--- src/rtl/Fetch_pkg.sv ---
// Fetch_pkg: fetch-stage FSM state encoding and the reset instruction.
package Fetch_pkg;
  typedef enum logic [2:0] {
    IDLE,
    REQ,
    WAIT,
    HOLD,
    FAULT
  } fetch_state_t;

  // addi x0, x0, 0
  localparam logic [31:0] NOP_INSTR = 32'h0000_0013;
endpackage

--- src/rtl/PCsource_pkg.sv ---
// PCsource_pkg: next-PC select encoding shared by the control unit and fetch.
//   NEXT - sequential (pc + 4)
//   JUMP - pc-relative (pc + imm_ext)
//   INDJ - register-indirect (alu_result with bit 0 cleared)
package PCsource_pkg;
  typedef enum logic [1:0] {
    NEXT = 2'b00,
    JUMP = 2'b01,
    INDJ = 2'b10
  } PCsource_t;
endpackage

--- src/rtl/instr_fetch_unit_next_pc_gen.sv ---
// next_pc_gen: combinational next-PC selection for the fetch stage.
//   pc, PCSrc, imm_ext, alu_result -> next_pc, misaligned
//   misaligned flags a target that is not 4-byte aligned.
module next_pc_gen
  import PCsource_pkg::*;
#(
  parameter int XLEN = 32
) (
  input  logic [XLEN-1:0] pc,
  input  PCsource_t       PCSrc,
  input  logic [XLEN-1:0] imm_ext,
  input  logic [XLEN-1:0] alu_result,
  output logic [XLEN-1:0] next_pc,
  output logic            misaligned
);

  // Bit 0 of the indirect target is dropped by definition of the jump.
  logic unused_ok;
  assign unused_ok = alu_result[0];

  always_comb begin
    next_pc = pc + XLEN'(4);
    case (PCSrc)
      JUMP:    next_pc = pc + imm_ext;
      INDJ:    next_pc = {alu_result[XLEN-1:1], 1'b0};
      default: next_pc = pc + XLEN'(4);
    endcase
    misaligned = (next_pc[1:0] != 2'b00);
  end

endmodule

--- src/rtl/instr_fetch_unit.sv ---
// instr_fetch_unit: single-outstanding instruction fetch stage.
//   clk, rst_n                        - clock, async active-low reset
//   PCSrc, imm_ext, alu_result        - next-PC controls, sampled on accept only
//   imem_req/addr/gnt/rvalid/rdata    - instruction memory handshake
//   instr, instr_valid, instr_ready   - instruction to decode (valid/ready)
//   pc, pc_plus4                      - address of instr and its link value
//   fetch_fault                       - sticky misaligned-target fault
//   instret                           - retired-instruction counter
module instr_fetch_unit
  import PCsource_pkg::*;
  import Fetch_pkg::*;
#(
  parameter int              XLEN     = 32,  // only 32 is supported
  parameter logic [XLEN-1:0] RESET_PC = '0   // must be 4-byte aligned
) (
  input  logic            clk,
  input  logic            rst_n,
  input  PCsource_t       PCSrc,
  input  logic [XLEN-1:0] imm_ext,
  input  logic [XLEN-1:0] alu_result,
  output logic            imem_req,
  output logic [XLEN-1:0] imem_addr,
  input  logic            imem_gnt,
  input  logic            imem_rvalid,
  input  logic [XLEN-1:0] imem_rdata,
  output logic [XLEN-1:0] instr,
  output logic            instr_valid,
  input  logic            instr_ready,
  output logic [XLEN-1:0] pc,
  output logic [XLEN-1:0] pc_plus4,
  output logic            fetch_fault,
  output logic [XLEN-1:0] instret
);

  fetch_state_t    state, state_next;
  logic [XLEN-1:0] next_pc;
  logic            misaligned;
  logic            accept;

  next_pc_gen #(.XLEN(XLEN)) u_next_pc (
    .pc         (pc),
    .PCSrc      (PCSrc),
    .imm_ext    (imm_ext),
    .alu_result (alu_result),
    .next_pc    (next_pc),
    .misaligned (misaligned)
  );

  assign accept    = (state == HOLD) && instr_ready;
  assign imem_addr = pc;
  assign pc_plus4  = pc + XLEN'(4);

  // State register
  always_ff @(posedge clk or negedge rst_n) begin
    if (!rst_n) state <= IDLE;
    else        state <= state_next;
  end

  // Next state
  always_comb begin
    state_next = state;
    case (state)
      IDLE:    state_next = REQ;
      REQ:     if (imem_gnt)    state_next = WAIT;
      WAIT:    if (imem_rvalid) state_next = HOLD;
      HOLD:    if (instr_ready) state_next = misaligned ? FAULT : REQ;
      FAULT:   state_next = FAULT;
      default: state_next = IDLE;
    endcase
  end

  // Outputs decode from the registered state only, so there is no
  // combinational path from any input to req/valid.
  always_comb begin
    imem_req    = 1'b0;
    instr_valid = 1'b0;
    case (state)
      REQ:     imem_req    = 1'b1;
      HOLD:    instr_valid = 1'b1;
      default: ;
    endcase
  end

  // Datapath registers. A faulting accept still retires the instruction
  // (instret counts) but leaves pc on the faulting instruction.
  always_ff @(posedge clk or negedge rst_n) begin
    if (!rst_n) begin
      pc          <= RESET_PC;
      instr       <= NOP_INSTR;
      fetch_fault <= 1'b0;
      instret     <= '0;
    end else begin
      if (state == WAIT && imem_rvalid) instr <= imem_rdata;
      if (accept) begin
        instret <= instret + XLEN'(1);
        if (misaligned) fetch_fault <= 1'b1;
        else            pc          <= next_pc;
      end
    end
  end

endmodule

--- config.mk ---
export PLATFORM = asap7
export DESIGN_NAME = instr_fetch_unit
export DESIGN_NICKNAME = d
export VERILOG_FILES = /design/src/rtl/Fetch_pkg.sv /design/src/rtl/PCsource_pkg.sv /design/src/rtl/instr_fetch_unit_next_pc_gen.sv /design/src/rtl/instr_fetch_unit.sv
export SDC_FILE = /design/constraint.sdc
export NUM_CORES = 1
export LEC_CHECK = 0
export BUFFER_PORTS_ARGS = -buffer_cell BUFx2_ASAP7_75t_R
export CAP_MARGIN = 25
export CELL_PAD_IN_SITES_DETAIL_PLACEMENT = 0
export CELL_PAD_IN_SITES_GLOBAL_PLACEMENT = 2
export CORE_MARGIN = 2
export CORE_UTILIZATION = 34
export CORNER = BC
export DETAILED_ROUTE_END_ITERATION = 12
export GPL_TIMING_DRIVEN = 0
export PLACE_DENSITY_LB_ADDON = 0.12
export REMOVE_ABC_BUFFERS = 1
export SLEW_MARGIN = 15
export SYNTH_ARGS = -nofsm -noshare
export SYNTH_HDL_FRONTEND = slang
export SYNTH_SLANG_ARGS = --single-unit
export TNS_END_PERCENT = 50
--- constraint.sdc ---
# times in ps, capacitances in fF
create_clock -name clk -period 430 [get_ports clk]
set_input_delay 43 -clock clk [delete_from_list [all_inputs] [get_ports clk]]
set_output_delay 43 -clock clk [all_outputs]
set_load 1 [all_outputs]
* Word-level counts from Yosys, hierarchy flattened *
Index checks and enable logic that the tools add are counted.

operators by class
  bitwise operators = 1
  reduce and logical (&&, ||, !) cells = 7
  equal/unequal tests = 9
  mux-type cells = 8
  add/subtract/negate cells = 3

operators by type and width
  operator                                              number
  case mux 32 bit (2 select lines)                      1
  adder 32 x 1 -> 32 bit (second input constant)        1
  adder 32 x 3 -> 32 bit (second input constant)        1
  adder 32 bit                                          1
  case mux 3 bit (5 select lines)                       1
  2-to-1 mux 3 bit                                      4
  equality test 3 x 2 -> 1 bit (second input constant)  2
  != test 2 bit (second input constant)                 3
  AND reduction 2 bit                                   2
  equality test 3 x 1 -> 1 bit (second input constant)  1
  equality test 3 bit (second input constant)           1
  logical NOT 3 bit                                     1
  AND reduction 3 bit                                   1
  equality test 2 x 1 -> 1 bit (second input constant)  1
  equality test 2 bit (second input constant)           1
  logical AND 1 bit                                     2
  2-to-1 mux 1 bit                                      2
  nonzero test 2 bit                                    1
  NOT 1 bit                                             1

word-level totals
  input port bits = 103
  word-level logic and storage cells = 33
  flip-flop bits (word level) = 100
  output and inout bits = 163

* Logic depth before layout (Yosys ltp) *
  word-level depth = 6
  mapped depth = 12
  mapped depth without buffers = 12

* By module *
From an unflattened synthesis, not the netlist that was laid out.

unflattened totals
  cell total of the unflattened synthesis = 999
  area, all modules = 128.683 um^2

modules (own cells, without submodules)
  module            times used  cells an instance  seq. area each (um^2)  area each (um^2)
  instr_fetch_unit  1           545                37.908                 76.793
  next_pc_gen       1           454                0.000                  51.890

* Worst setup path after synthesis *
OpenSTA, ideal clock, no wires.

  kind = reg-to-reg
  start point = register pc[6], in the netlist imem_addr[6]
  end point = register pc[31], in the netlist imem_addr[31]
  stages on the path, launching flop included = 12
  setup time = 5.9 ps
  arrival = 345.2 ps
  slack = 78.8 ps
  period minus slack after synthesis = 351.2 ps
  path buffers = 2
  required time = 424.1 ps
  path through = DFFASRHQNx1 -> OR5x1 -> OR5x1 -> BUFx3 -> OR4x2 -> OR4x1 -> BUFx3 -> OR4x1 -> OR2x2 -> XNOR2x1 -> AO221x1 -> OA211x2

on the way
  cells in the longest elaborated chain, start to end = 2
  elaborated cells between the ends (all ways) = 3
  classes of those cells = add/sub (2); mux (1)

ends and longest elaborated chain
  what                              line                                RTL
  start, declared                   instr_fetch_unit.sv:29              output logic [XLEN-1:0] pc,
  start signal, assigned            instr_fetch_unit.sv:97              else pc <= next_pc;
  adder 32 x 3 -> 32 bit            --
  net pc_plus4[31]                  instr_fetch_unit.sv:30              output logic [XLEN-1:0] pc_plus4,
  case mux 32 bit (2 select lines)  instr_fetch_unit_next_pc_gen.sv:23  case (PCSrc)

The timed path passes the listed nets, and every way through them passes these cells.
A chain may end at the register's enable or synchronous reset.

* Worst setup path after layout *
  start point = register pc[2], in the netlist imem_addr[2]
  end point = output port pc_plus4[31]

on the way
  cells in the longest elaborated chain, start to end = 1

ends and longest elaborated chain
  what                    line
  adder 32 x 3 -> 32 bit  --
  end, declared           instr_fetch_unit.sv:30

No other way between the ends.

==> metrics.txt <==
Final min period 419 ps; clock latency at the later pin of the worst-skew pair 54 ps; Die X about 23 µm; global-route wire length before repair 5.73 mm; row count 70; post-synthesis xor/xnor area fraction 0.130; clk root buf BUFx4; setup violators final 0; Compound-Gate Fraction of Synth Area 0.257; io pins 266; Slew @ Worst Pin 126 ps; #FFs+latches synth 100; post-synthesis simple-gate area fraction 0.202; Adder-Cell Fraction of Synth Area 0.0165; gate count of the mapped netlist 963; Pwr Total 2.64 mW; pin count of the biggest net entering global routing 37; Peak VDD IR 2.87 mV; crit path launch imem_addr[2]; leakage between 80 and 90 nW; average wire per standard cell around 2.7 µm; Hold Vio Cnt, Final 0; via count ~10,000; Worst EP arrival 376 ps; Hold Path Class in -> reg; post-synth cell types 41; TritonCTS clock tree done; Post-Route WL 3.91 mm; Crit Path Max Fanout 7; CP startpoint kind register; synth warn 1; GPL Wtd Cong 0.564; Die ar. 533 µm²; vias in the first global route 9,380; RSZ-0062 raised after global routing false; Area contributors post-synth DFFASRHQNx1 31%, XNOR2x2 12%, AO21x1 6.1%, AND2x2 5.1%, INVx1 4.4%; All-Layer GR Usage 0.0862; gr ovfl total 0; Cells after DPL 1,396; Util after Layout 0.426; ant diodes 0; period utilisation layout 0.973; status finished, final reports clean; 1st-iter DRT viols 184; IO Port Bufs 264; TritonCTS buffer count 9; Post-Syn Area per Cell 0.129 µm²; Final Slew Violations 0; drt first pass iters 4; antenna-violating nets left 0; DRC Markers 0; Synth top area share 0.306; leading area contributor after synthesis DFFASRHQNx1; Setup WS post-layout between 10 and 15 ps; Post-Syn Area 124 µm²; largest family of logic cells by synthesized area compound AO/OA/AOI/OAI gates; starting density of the core 0.345; dpl hpwl a little over 3 mm; power per cell area 17,200 mW/mm²; Die Ht 23.1 µm; Crit Path Category reg -> out; register area share after synthesis 0.306; worst r2r src state[2]; clk_skew ~5.3 ps; CTS H-tree depth 3; CTS Sinks 100; worst slack at placement 8.83 ps; clock buffer depth 2; CP endpoint kind output pin; share of cells above drive strength 1 0.461; clock slew at reported path FFs 26 ps; core area about 360 µm²; Via-to-Cell Ratio 7.18; max cap viols 0; Rel. slew slack 0.606; Layout Area Growth over Synthesis 23.4%; hold_sp alu_result[10]; max frequency 2390 MHz; WHS 4.40 ps; Total Nets Final 1,412; worst path required time ~390 ps; Final Non-Filler Cells between 1,000 and 1,500
placed cells by master, fill, tap and decap left out, drive strengths merged, types with 2 or more instances in the layout:
| cell | synthesis | final |
|---|---|---|
| AND2 | 72 | 72 |
| AND3 | 21 | 21 |
| AND4 | 13 | 13 |
| AO21 | 87 | 87 |
| AO22 | 15 | 15 |
| AO221 | 15 | 15 |
| AO32 | 10 | 10 |
| AOI21 | 14 | 14 |
| AOI211 | 10 | 10 |
| AOI22 | 15 | 15 |
| AOI221 | 7 | 7 |
| BUF | 75 | 321 |
| CKINVDC | 0 | 3 |
| DFFASRHQN | 100 | 100 |
| INV | 124 | 126 |
| MAJ | 14 | 14 |
| NAND2 | 30 | 30 |
| NAND3 | 3 | 3 |
| NOR2 | 46 | 46 |
| OA21 | 34 | 34 |
| OA211 | 22 | 22 |
| OA22 | 6 | 6 |
| OA222 | 2 | 2 |
| OAI21 | 33 | 33 |
| OR2 | 23 | 23 |
| OR3 | 37 | 37 |
| OR4 | 17 | 17 |
| OR5 | 10 | 10 |
| TIEHI | 1 | 100 |
| XNOR2 | 91 | 91 |
| XOR2 | 9 | 9 |
worst max-delay path: stages, from the launching register on:
cell and delay [ps]:
DFFASRHQNx1 47, OR5x1 41, OR5x2 52, OR4x2 46, OR4x2 39, OR4x1 32
OR2x2 24, XNOR2x1 17, BUFx2 16
state kept, by name, indices dropped and copies added (netlist names):
name / cells
instr: 32
imem_addr: 32
instret: 32
state: 3
fetch_fault: 1
worst paths after layout:
check                      slack (ps)             to  cells past startpoint
max                                11   pc_plus4[31]                      8
min                                 4  imem_addr[10]                      3
max reg2reg                        52    instret[31]                      9
min reg2reg                        46    fetch_fault                      2
max in group asynchronous         334       instr[0]                      3
min in group asynchronous           5      instr[22]                      2
metal layers:
| metal | wire length [µm] | up-vias | track usage | part of all wire |
|---|---|---|---|---|
| M4 | 332 | 160 | 0.0300 | 0.085 |
| M6 | 0 | 0 | 0 | 0 |
| M2 | 1630 | 5854 | 0.199 | 0.42 |
| M3 | 1770 | 548 | 0.165 | 0.45 |
| M7 | 0 | - | 0 | 0 |
| M1 | - | 3864 | - | - |
| M5 | 176 | 0 | 0.0269 | 0.045 |
stage by stage:
stage                     instance area (µm²)  setup TNS (ps)
final                                     153               0
after global routing                      153               0
after CTS                                 153               0
after detailed placement                  148               0
after global placement                    146            -764
after floorplan                           123               0
power by group:
| part | switching, mW | total, mW | internal, mW |
|---|---|---|---|
| registers | 0.168 | 0.689 | 0.521 |
| clock network | 0.145 | 0.221 | 0.0766 |
| logic | 0.802 | 1.73 | 0.924 |
| total | 1.12 | 2.64 | 1.52 |
kinds of logic (layout without fill, tap and decap cells):
family / Yosys count / after routing
AO/OA/AOI/OAI: 274 / 274
AND/OR/NAND/NOR: 274 / 274
buffers and inverters: 199 / 450
XOR/XNOR: 100 / 100
flip-flops: 100 / 100
adder cells (fa/ha/maj): 15 / 15
other: 1 / 100
synth_stat cells (all sizes together):
cell / number
INV: 124
DFFASRHQN: 100
XNOR2: 91
AO21: 87
BUF: 75
AND2: 72
NOR2: 46
OR3: 37
OA21: 34
OAI21: 33
NAND2: 30
OR2: 23
OA211: 22
AND3: 21
OR4: 17
AO221: 15
AO22: 15
AOI22: 15
AOI21: 14
MAJ: 14
AND4: 13
AO32: 10
AOI211: 10
OR5: 10
XOR2: 9
AOI221: 7
OA22: 6
NAND3: 3
OA222: 2
AND5: 1
AO211: 1
AO222: 1
AO31: 1
FA: 1
NOR3: 1
OA31: 1
TIEHI: 1
repair_timing:
| item | 4_1_cts | 5_1_grt |
|---|---|---|
| hold buffers | 33 | 0 |
| setup buffers | 7 | 1 |
| resized for setup | 2 | 0 |
| pin swaps | 3 | 0 |
| endpoints found under the setup margin | 4 | 1 |
| hold endpoints to repair | 44 | 0 |
layout make-up:
class | count | area [µm²]
fillers | 2056 | 206
multi-input cells | 663 | 75.1
flip-flops and latches | 100 | 37.9
repair buffers | 310 | 23.8
inverters | 124 | 5.42
tie cells | 100 | 4.37
well taps | 140 | 4.08
clock inverters | 5 | 1.21
clock buffers | 11 | 1.17
No activity file was read; power rests on OpenSTA's default activity.
